--- config.mk ---
export PLATFORM = asap7
export DESIGN_NAME = ksa_mem_arbiter
export DESIGN_NICKNAME = d
export VERILOG_FILES = /design/src/rtl/ksa_pkg.sv /design/src/rtl/ksa_arb_pick.sv /design/src/rtl/ksa_mem_arbiter.sv
export SDC_FILE = /design/constraint.sdc
export NUM_CORES = 1
export LEC_CHECK = 0
export ABC_AREA = 1
export BUFFER_PORTS_ARGS = -buffer_cell BUFx4_ASAP7_75t_R
export CAP_MARGIN = 30
export CORE_MARGIN = 1.2
export CORE_UTILIZATION = 44
export CORNER = BC
export CTS_BUF_LIST = BUFx8_ASAP7_75t_R BUFx16f_ASAP7_75t_R
export DETAILED_ROUTE_END_ITERATION = 12
export PLACE_DENSITY = 0.94
export SYNTH_ARGS = -nofsm -noshare
export SYNTH_HDL_FRONTEND = slang
export SYNTH_SLANG_ARGS = --single-unit
--- constraint.sdc ---
# times in ps, capacitances in fF
create_clock -name clk -period 490 [get_ports clk]
set_input_delay 73.5 -clock clk [delete_from_list [all_inputs] [get_ports clk]]
set_output_delay 73.5 -clock clk [all_outputs]
set_load 5 [all_outputs]
--- src/rtl/ksa_pkg.sv ---
// rtl/ksa_pkg.sv - shared widths, arbiter state and requester ids for the KSA memory arbiter
package ksa_pkg;

    localparam int ADDR_W      = 8;
    localparam int DATA_W      = 8;
    localparam int NUM_REQ_DEF = 3;
    localparam int OWN_W       = 2;

    typedef enum logic {
        IDLE  = 1'b0,
        OWNED = 1'b1
    } arb_state_t;

    typedef enum logic [OWN_W-1:0] {
        REQ_FILL    = 2'd0,
        REQ_SHUFFLE = 2'd1,
        REQ_DECRYPT = 2'd2
    } req_id_t;

endpackage

--- src/rtl/ksa_arb_pick.sv ---
// rtl/ksa_arb_pick.sv - combinational winner pick; ARB_ROUND_ROBIN_EN selects round-robin, else fixed priority
module ksa_arb_pick
    import ksa_pkg::*;
#(
    parameter int NUM_REQ = NUM_REQ_DEF
) (
    input  logic [NUM_REQ-1:0] req,
    input  logic [OWN_W-1:0]   last,
    output logic [NUM_REQ-1:0] win
);

    logic found;

`ifdef ARB_ROUND_ROBIN_EN
    // Scan starts just after the previous owner so it is tried last.
    always_comb begin
        win   = '0;
        found = 1'b0;
        for (int k = 1; k <= NUM_REQ; k++) begin
            if (!found && req[(int'(last) + k) % NUM_REQ]) begin
                win[(int'(last) + k) % NUM_REQ] = 1'b1;
                found = 1'b1;
            end
        end
    end
`else
    logic unused_last;
    assign unused_last = ^last;

    always_comb begin
        win   = '0;
        found = 1'b0;
        for (int k = 0; k < NUM_REQ; k++) begin
            if (!found && req[k]) begin
                win[k] = 1'b1;
                found  = 1'b1;
            end
        end
    end
`endif

endmodule

--- src/rtl/ksa_mem_arbiter.sv ---
// rtl/ksa_mem_arbiter.sv - locking arbiter sharing one s_memory port among fill/shuffle/decrypt
// Build option: ARB_ROUND_ROBIN_EN (round-robin pick instead of fixed priority).
module ksa_mem_arbiter
    import ksa_pkg::*;
#(
    parameter int NUM_REQ = NUM_REQ_DEF
) (
    input  logic                           clk,
    input  logic                           reset_n,
    input  logic [NUM_REQ-1:0]             req,
    input  logic [NUM_REQ-1:0]             we,
    input  logic [NUM_REQ-1:0][ADDR_W-1:0] addr,
    input  logic [NUM_REQ-1:0][DATA_W-1:0] wdata,
    output logic [NUM_REQ-1:0]             gnt,
    output logic [NUM_REQ-1:0]             rvalid,
    output logic [DATA_W-1:0]              rdata,
    output logic [ADDR_W-1:0]              mem_addr,
    output logic [DATA_W-1:0]              mem_data,
    output logic                           mem_wren,
    input  logic [DATA_W-1:0]              mem_q,
    output logic                           busy,
    output logic [OWN_W-1:0]               owner
);

    arb_state_t         state, state_nxt;
    logic [NUM_REQ-1:0] gnt_nxt;
    logic [NUM_REQ-1:0] win;
    logic [OWN_W-1:0]   win_idx;
    logic [OWN_W-1:0]   owner_nxt;

    // The owner register doubles as the round-robin pointer.
    ksa_arb_pick #(.NUM_REQ(NUM_REQ)) u_pick (
        .req  (req),
        .last (owner),
        .win  (win)
    );

    always_comb begin
        win_idx = '0;
        for (int i = 0; i < NUM_REQ; i++) begin
            if (win[i]) win_idx = OWN_W'(i);
        end
    end

    always_ff @(posedge clk or negedge reset_n) begin
        if (!reset_n) begin
            state  <= IDLE;
            gnt    <= '0;
            rvalid <= '0;
            busy   <= 1'b0;
            owner  <= '0;
        end else begin
            state  <= state_nxt;
            gnt    <= gnt_nxt;
            rvalid <= gnt & req & ~we;
            busy   <= |gnt_nxt;
            owner  <= owner_nxt;
        end
    end

    always_comb begin
        state_nxt = state;
        gnt_nxt   = gnt;
        owner_nxt = owner;
        case (state)
            IDLE: begin
                if (|req) begin
                    state_nxt = OWNED;
                    gnt_nxt   = win;
                    owner_nxt = win_idx;
                end
            end
            OWNED: begin
                if ((gnt & req) == '0) begin
                    state_nxt = IDLE;
                    gnt_nxt   = '0;
                end
            end
            default: begin
                state_nxt = IDLE;
                gnt_nxt   = '0;
            end
        endcase
    end

    // Only the granted, still-requesting port may drive the RAM.
    always_comb begin
        mem_addr = '0;
        mem_data = '0;
        mem_wren = 1'b0;
        for (int i = 0; i < NUM_REQ; i++) begin
            if (gnt[i] && req[i]) begin
                mem_addr = addr[i];
                mem_data = wdata[i];
                mem_wren = we[i];
            end
        end
    end

    assign rdata = mem_q;

endmodule
; ---- After elaboration in Yosys (flattened, before gate mapping)
; Cells that the tools add are included.
[word_totals]
in_bits = 64
word_cells = 41
register_bits = 10
[classes]
reduce_logical = 11
mux = 21
bitwise = 4
[ops]
columns = operator, n
row1 = 8-bit two-way mux, 6
row2 = 1-bit two-way mux, 10
row3 = 3-bit bitwise AND, 2
row4 = 3-bit two-way mux, 2
row5 = 3-bit case mux with 2 select lines, 1
row6 = 3-bit OR reduction, 2
row7 = 1-bit logical AND, 5
row8 = 3-bit logical NOT, 1
row9 = 3-bit NOT, 1
row10 = 1-bit logical NOT, 2
row11 = 2-bit two-way mux, 1
row12 = 1-bit case mux with 2 select lines, 1
row13 = 2-bit AND reduction, 1
row14 = 1-bit NOT, 1

; ---- Longest topological paths before layout
; Gate-level depths: netlist (run 1).
[depth]
depth_word = 10
ltp_mapped = 7
ltp_nobuf = 7

; ---- Cells and area by module
; A second synthesis (run 1) with hierarchy kept.
[unflattened]
cells_unflattened = 132
area_unflattened_um2 = 15.222
[modules_own_cells]
columns = mod, instances, area_per_inst_um2, cells_each, seq_area_each_um2
row1 = ksa_mem_arbiter, 1, 14.784, 127, 3.791
row2 = ksa_arb_pick, 1, 0.437, 5, 0.000

; ---- Least setup slack after synthesis (run 1)
; No wires, ideal clock.
[synth_path]
kind = input to output
startpoint = in req[2]
endpoint = out mem_addr[0]
path_buffers = 3
path_slack_ps = 247.6
cell_stages = 5
t_arrival_ps = 168.9
cell_sequence = BUFx4f > NAND2x2 > BUFx2 > BUFx3 > OA22x2
[synth_via]
elab_chain_len = 2
[synth_lines]
columns = element, line_no
row1 = start: declaration, ksa_mem_arbiter.sv:10  ; input logic [NUM_REQ-1:0] req,
row2 = 1-bit logical AND, ksa_mem_arbiter.sv:92  ; if (gnt[i] && req[i]) begin
row3 = 8-bit two-way mux, ksa_mem_arbiter.sv:92
row4 = end: declaration, ksa_mem_arbiter.sv:17  ; output logic [ADDR_W-1:0] mem_addr,
; Every way passes these cells.

; ---- Worst setup path after layout (run 1)
[layout_path]
startpoint = in req[1]
endpoint = out mem_wren
[layout_via]
elab_chain_len = 3
[layout_lines]
columns = element, line_no
row1 = 1-bit logical AND, ksa_mem_arbiter.sv:92
row2 = 1-bit two-way mux (2 in a row), ksa_mem_arbiter.sv:92
row3 = end: declaration, ksa_mem_arbiter.sv:19  ; output logic mem_wren,
; Every way passes these cells.

==> results of run 1 <==
==> routing by layer <==
layer	up-vias	GRT usage	routed length, µm
M1	590	-	-
M2	740	0.133	119
M6	0	0.000936	0
M7	-	0	0
M5	2	0.0550	49
M3	147	0.163	194
M4	49	0.0792	94
==> cells in the final DEF (no fill, tap or decap), drive strengths merged <==
cell / n
BUF: 85
AND3: 19
INV: 18
OA22: 17
AO32: 16
DFFASRHQN: 10
TIEHI: 10
NOR2: 7
NAND2: 6
AO21: 4
OAI21: 3
AOI21: 3
AOI211: 1
NAND3: 1
==> power breakdown <==
part / internal [µW] / switching [µW]
registers: 35.5 / 5.43
logic: 66.9 / 72.5
clock network: 36.7 / 11.5
total: 139 / 89.4
==> cell type report <==
cell class | count | area [µm²]
well taps | 42 | 1.22
repair buffers | 81 | 8.27
flip-flops and latches | 10 | 3.79
tie cells | 10 | 0.437
multi-input cells | 77 | 8.70
clock buffers | 4 | 0.700
inverters | 18 | 0.889
fillers | 172 | 8.75
==> synthesized netlist by cell type, drive strengths merged <==
| library cell | number | area (µm²) |
|---|---|---|
| AO21 | 4 | 0.350 |
| AND3 | 19 | 1.66 |
| NOR2 | 7 | 0.729 |
| OA22 | 17 | 2.48 |
| INV | 18 | 0.889 |
| NAND3 | 1 | 0.160 |
| AOI211 | 1 | 0.175 |
| OAI21 | 3 | 0.350 |
| TIEHI | 1 | 0.0437 |
| DFFASRHQN | 10 | 3.79 |
| NAND2 | 6 | 0.583 |
| AO32 | 16 | 1.87 |
| BUF | 19 | 1.57 |
| AOI21 | 3 | 0.350 |
==> sequential cells by signal (all words and copies together) (netlist names) <==
register	count
gnt	3
rvalid	3
owner	2
busy	1
state	1
==> through the flow <==
stage | cells | power (µW) | cell area, µm² | utilization
floorplan | 134 | 135 | 15.4 | -
global placement | 238 | 180 | 23.3 | 0.712
detailed placement | 238 | 181 | 23.3 | 0.712
CTS | 242 | 230 | 24.0 | 0.733
finish | 242 | 228 | 24.0 | 0.733
global route | 242 | 236 | 24.0 | 0.733
==> worst max path at each step <==
stage / start / endpoint / slack, ps / cells past startpoint
6_report: req[1] / mem_wren / 191 / 5
5_1_grt: req[1] / mem_wren / 187 / 5
4_1_cts: req[1] / mem_wren / 194 / 5
3_5_place_dp: req[1] / mem_wren / 194 / 5
3_3_place_gp: req[1] / mem_addr[7] / 197 / 5
2_1_floorplan: req[2] / mem_addr[0] / 248 / 5
==> kinds of logic after synthesis <==
group,count (synthesis)
AND/OR/NAND/NOR,33
flip-flops,10
buffers and inverters,37
other,1
AO/OA/AOI/OAI,44
==> key figures, run 1 <==
Place
  – Routability cong.: ~0.55
  – # port buffers: 81
  – Post-DP HPWL: 400 µm
  – Post-place setup slack: 194 ps

Layout
  – Fraction of final layout cells with drive strength greater than 1: 0.540
  – Antenna diode count: 0
  – Layout-stage area growth over the synthesis result: 60.1%
  – Post-layout nets: 265

Yosys
  – Adder-cell share of the synthesized area: 0
  – Mean instance size in the synthesized netlist: ~0.12 µm²
  – Cell Area, Synth: 15.0 µm²
  – Instance count of the mapped netlist: roughly 130
  – Ys Warns: 1
  – Fraction of the mapped netlist area in simple logic gates: 0.209
  – Sequential share of the synthesized area: 0.253
  – Compound-Gate Fraction of Synth Area: 0.371
  – Fraction of synthesized cell area in xor and xnor cells: 0
  – Number of distinct library cells after synthesis: 21
  – Dominant combinational cell family by area after synthesis: compound AO/OA/AOI/OAI gates
  – Seq cells post-synth: 10

Setup path
  – Worst path slowest cell: NAND2x1
  – Critical Path Fanout Max: 20
  – Critical path buffer and inverter count: 2
  – Cells along the critical path: BUFx4 -> NAND2x1 -> AND3x1 -> OA22x2 -> BUFx4
  – Cell repeated most along the worst path: BUFx4
  – Endpoint type of the worst setup path: output pin
  – Type of the setup path with the least slack: in -> out
  – Cell class contributing the biggest share of worst-path delay: simple AND/OR/NAND/NOR gates
  – Worst reg2reg setup slack: ~290 ps
  – Worst Reg-to-Reg Cells: 7
  – FF-to-FF Start: gnt[1]$_DFF_PN0_
  – Critical path's largest stage delay: 55 ps
  – Critical Path RT: about 420 ps
  – Critical Path Source Type: primary input
  – Worst R2R End: busy$_DFF_PN0_
  – Signal arrival time at the worst endpoint: 226 ps

Routing
  – Detail-routed via count per cell: 6.31
  – Total DRC errors in the routed layout: 0
  – 1st-iter DRT viols: 29
  – Routed vias: roughly 1,500
  – Remaining antenna violation count after routing: 0
  – Detailed Route WL: 458 µm
  – First drt pass iteration count: 2
  – WL per Instance: 1.89 µm

Power
  – Areal power density over the cells: 9520 nW/µm²
  – IR Drop Worst-Case VDD: slightly below 7 mV
  – Pleak: 0.0146 µW

Die
  – Die boundary width: 8.24 µm
  – Effective utilization at floorplan: 0.458
  – Top-Level Pins: 98
  – Height of the chip: 8.24 µm
  – Core Region: 32.8 µm²
  – Die area: 67.9 µm²
  – Site row count: 21

Timing
  – Worst hold margin: 41.5 ps
  – Number of failing setup endpoints in the final timing report: 0
  – Count of final hold-check violations: 0
  – Slew Limit Fails: 0
  – Slew of the pin with the lowest slew margin: 106 ps
  – Final worst path period share: 0.611
  – Setup repair after global routing missed its margin: false
  – Max Clock Skew: 0.820 ps
  – Final sum of negative setup slack: 0 ps
  – Smallest setup slack after layout: 191 ps
  – Max Freq: 3.34 GHz
  – Crit path time final: 299 ps
  – Tightest slew margin relative to the limit: 0.667

Global route
  – Largest net degree at the start of global routing: 21
  – Via count of the first global-routing pass: 1,591
  – GR Overflow Total: 0
  – Gr usage total: 0.0864
  – First-pass GRT wire length: 743 µm

Clock network
  – Clock latency reported for the late side of the worst-skew pair: 32 ps
  – Clock tree from TritonCTS: done
  – Number of buffers inserted during clock tree synthesis: 3
  – Clk pin slew, worst setup/hold paths: 8 ps
  – Number of buffers added for setup after CTS: 0
  – Number of gates resized after CTS: 0
  – Root buffer cell: BUFx8
  – H-tree depth reported by CTS: 1
  – TritonCTS Sinks: 10
  – Number of hold buffers added after cts: 0
  – Maximum buffer depth of the clock tree: 2

Flow run
  – Max-cap violations: 0

Hold path
  – Type of the most critical hold path: in -> async

Status
  – Status: completed
(Power assumes the default switching activity.)
==> run 2: changes to the inputs <==
CORE_UTILIZATION = 41   (was 44)
PLACE_DENSITY = 0.89   (was 0.94)
clock period = 295 ps   (was 490 ps; I/O delays follow)
==> run 2 against run 1 <==
Die area up 5.2%. Power up 59%. Via count up 2.9%. Non-clock buffer count unchanged. Clock skew down 0.16 ps. Setup slack worse by 160 ps. Global-route usage down 0.46 points. Clock power up 30%. Sequential power up 67%. Hold slack worse by 29 ps. Utilization down 3.2 points. Critical endpoint unchanged. Largest power group unchanged.
==> key figures, run 2 (synthesized netlist as in run 1, its figures left out) <==
Die
  – Site row count: 21 (unchanged)
  – Core Region: 34.0 µm² (+3.7%)
  – Die area: 71.4 µm² (+5.2%)
  – Height of the chip: 8.45 µm (+2.5%)
  – Effective utilization at floorplan: 0.441 (-0.0165)
  – Die boundary width: 8.45 µm (+2.5%)
  – Top-Level Pins: 98 (unchanged)

Setup path
  – Critical Path Fanout Max: 20 (unchanged)
  – Critical path's largest stage delay: 55 ps (about the same)
  – End of the critical path: mem_wren
  – Critical Path Source Type: register
  – Critical path buffer and inverter count: 2 (unchanged)
  – Cell class contributing the biggest share of worst-path delay: simple AND/OR/NAND/NOR gates
  – Worst path slowest cell: NAND2x1
  – Cells along the critical path: INVx3 -> NAND2x1 -> AND3x1 -> OA22x2 -> BUFx4
  – Worst Reg-to-Reg Cells: 7 (unchanged)
  – Critical Path RT: 251 ps (-166 ps)
  – Type of the setup path with the least slack: reg -> out
  – FF-to-FF Start: gnt[1]$_DFF_PN0_
  – Origin of the worst setup path: gnt[1]$_DFF_PN0_
  – Logic depth of the worst path, buffers included: 5 (unchanged)
  – Endpoint type of the worst setup path: output pin
  – Worst reg2reg setup slack: 90 ps (-197 ps)
  – Signal arrival time at the worst endpoint: 224 ps (-2 ps)
  – Worst R2R End: busy$_DFF_PN0_

Global route
  – First-pass GRT wire length: 722 µm (-2.8%)
  – Via count of the first global-routing pass: 1,535 (-3.5%)
  – Largest net degree at the start of global routing: 21 (unchanged)
  – GR Overflow Total: 0 (unchanged)
  – Gr usage total: 0.0817 (-0.00461)

Flow run
  – Max-cap violations: 0 (unchanged)

Power
  – Part of the power in registers: 0.188 (+0.009)
  – Combinational share of power: 0.639 (+0.029)
  – Cell Int Power: 216 µW (+55%)
  – Switching power: 147 µW (+64%)
  – Clock share of power: 0.173 (-0.038)
  – IR Drop Worst-Case VDD: 3.71 mV (-46%)
  – Areal power density over the cells: 15,200 nW/µm² (+60%)
  – Pleak: 0.0144 µW (-1.0%)
  – Net Sw Frac: 0.404 (+0.0130)

Layout
  – Fraction of final layout cells with drive strength greater than 1: 0.538 (-0.00231)
  – Antenna diode count: 0 (unchanged)
  – Largest registers: gnt x3, rvalid x3, owner x2
  – Post-layout nets: 265 (unchanged)
  – Total of fill cells in the finished design: 180 (+4.7%)
  – Most common library cell in the layout ignoring fill and taps: BUFx4
  – Layout-stage area growth over the synthesis result: 58.9%
  – Commonest non-fill, non-tap cells in the layout: BUFx4, AND3x1, OA22x2, AO32x1, INVx1
  – Sequential standard cell area: 3.79 µm² (unchanged)
  – Area occupied by multi-input gates: 8.70 µm² (unchanged)
  – Final Util: 0.701 (-0.0316)

Routing
  – Routed vias: 1,573 (+2.9%)
  – Remaining antenna violation count after routing: 0 (unchanged)
  – Detailed Route WL: 468 µm (+2.2%)
  – Total DRC errors in the routed layout: 0 (unchanged)
  – Detail-routed via count per cell: 6.53 (+3.4%)
  – First drt pass iteration count: 4 (+2)
  – 1st-iter DRT viols: 42 (+45%)
  – WL per Instance: 1.94 µm (+2.6%)

Clock network
  – Clock tree from TritonCTS: done
  – Number of hold buffers added after cts: 0 (unchanged)
  – Number of buffers inserted during clock tree synthesis: 3 (unchanged)
  – TritonCTS Sinks: 10 (unchanged)
  – Clk pin slew, worst setup/hold paths: 8 ps (about the same)
  – Clock latency reported for the late side of the worst-skew pair: 32 ps (about the same)
  – Number of buffers added for setup after CTS: 0 (unchanged)
  – Maximum buffer depth of the clock tree: 2 (unchanged)
  – Number of gates resized after CTS: 0 (unchanged)
  – Root buffer cell: BUFx8
  – H-tree depth reported by CTS: 1 (unchanged)

Place
  – Routability cong.: 0.542 (-1.9%)
  – # port buffers: 81 (unchanged)
  – Post-place setup slack: 57.7 ps (-137 ps)
  – Post-DP HPWL: 405 µm (+1.2%)

Timing
  – Final sum of negative setup slack: 0 ps (unchanged)
  – Tightest slew margin relative to the limit: 0.651 (-0.0157)
  – Max Freq: roughly 3.7 GHz
  – Slew Limit Fails: 0 (unchanged)
  – Number of failing setup endpoints in the final timing report: 0 (unchanged)
  – Max Clock Skew: 0.656 ps (-0.163 ps)
  – Crit path time final: 268 ps
  – Smallest setup slack after layout: 26.9 ps (-164 ps)
  – Slew of the pin with the lowest slew margin: 112 ps (+5.04 ps)
  – Setup repair after global routing missed its margin: false
  – Count of final hold-check violations: 0 (unchanged)
  – Final worst path period share: 0.909

Hold path
  – Type of the most critical hold path: in -> async

Status
  – Status: completed
run 2: changes by cell type in the layout (fill, tap and decap cells not counted):
cell / change
BUFx8: -1
run 2: how the worst min path moves through the flow:
stage                           endpoint  slack, ps  cells past startpoint                  from
CTS                     gnt[2]$_DFF_PN0_         13                      1               reset_n
detailed placement  owner[0]$_DFFE_PN0P_         47                      2  owner[0]$_DFFE_PN0P_
global placement    owner[1]$_DFFE_PN0P_         47                      2  owner[1]$_DFFE_PN0P_
floorplan                 busy$_DFF_PN0_         27                      0               reset_n
finish                  gnt[2]$_DFF_PN0_         13                      1               reset_n
global route            gnt[2]$_DFF_PN0_         13                      1               reset_n
run 2: cell type report:
type | instances | area share
Multi-Input combinational cell | 77 | 0.365
Timing Repair Buffer | 81 | 0.347
Inverter | 18 | 0.0373
Tap cell | 42 | 0.0514
Clock buffer | 3 | 0.0220
Tie cell | 10 | 0.0183
Sequential cell | 10 | 0.159
run 2: per-stage QoR:
step                instances  total power, µW  hold WS, ps  cell area, µm²
floorplan                 134              224         27.3            15.4
global placement          238              299         46.6            23.3
detailed placement        238              301         47.1            23.3
CTS                       241              365         12.8            23.8
global route              241              375         12.7            23.8
finish                    241              362         12.7            23.8
run 2: routing by layer:
metal  global-route usage  wire length, µm  vias to the layer above
M5                 0.0535               49                        2
M7                      0                0                        -
M2                  0.143              136                      791
M6               0.000906                0                        0
M4                 0.0727               87                       61
M1                      -                -                      589
M3                  0.142              194                      130
run 2: power groups by stage:
stage	Combinational [µW]	Sequential [µW]	Clock, µW
global placement	230	68.5	0
CTS	233	68.2	63.4
finish	232	68.2	62.7
global route	240	69.1	66.0
floorplan	156	67.5	0
detailed placement	233	68.9	0
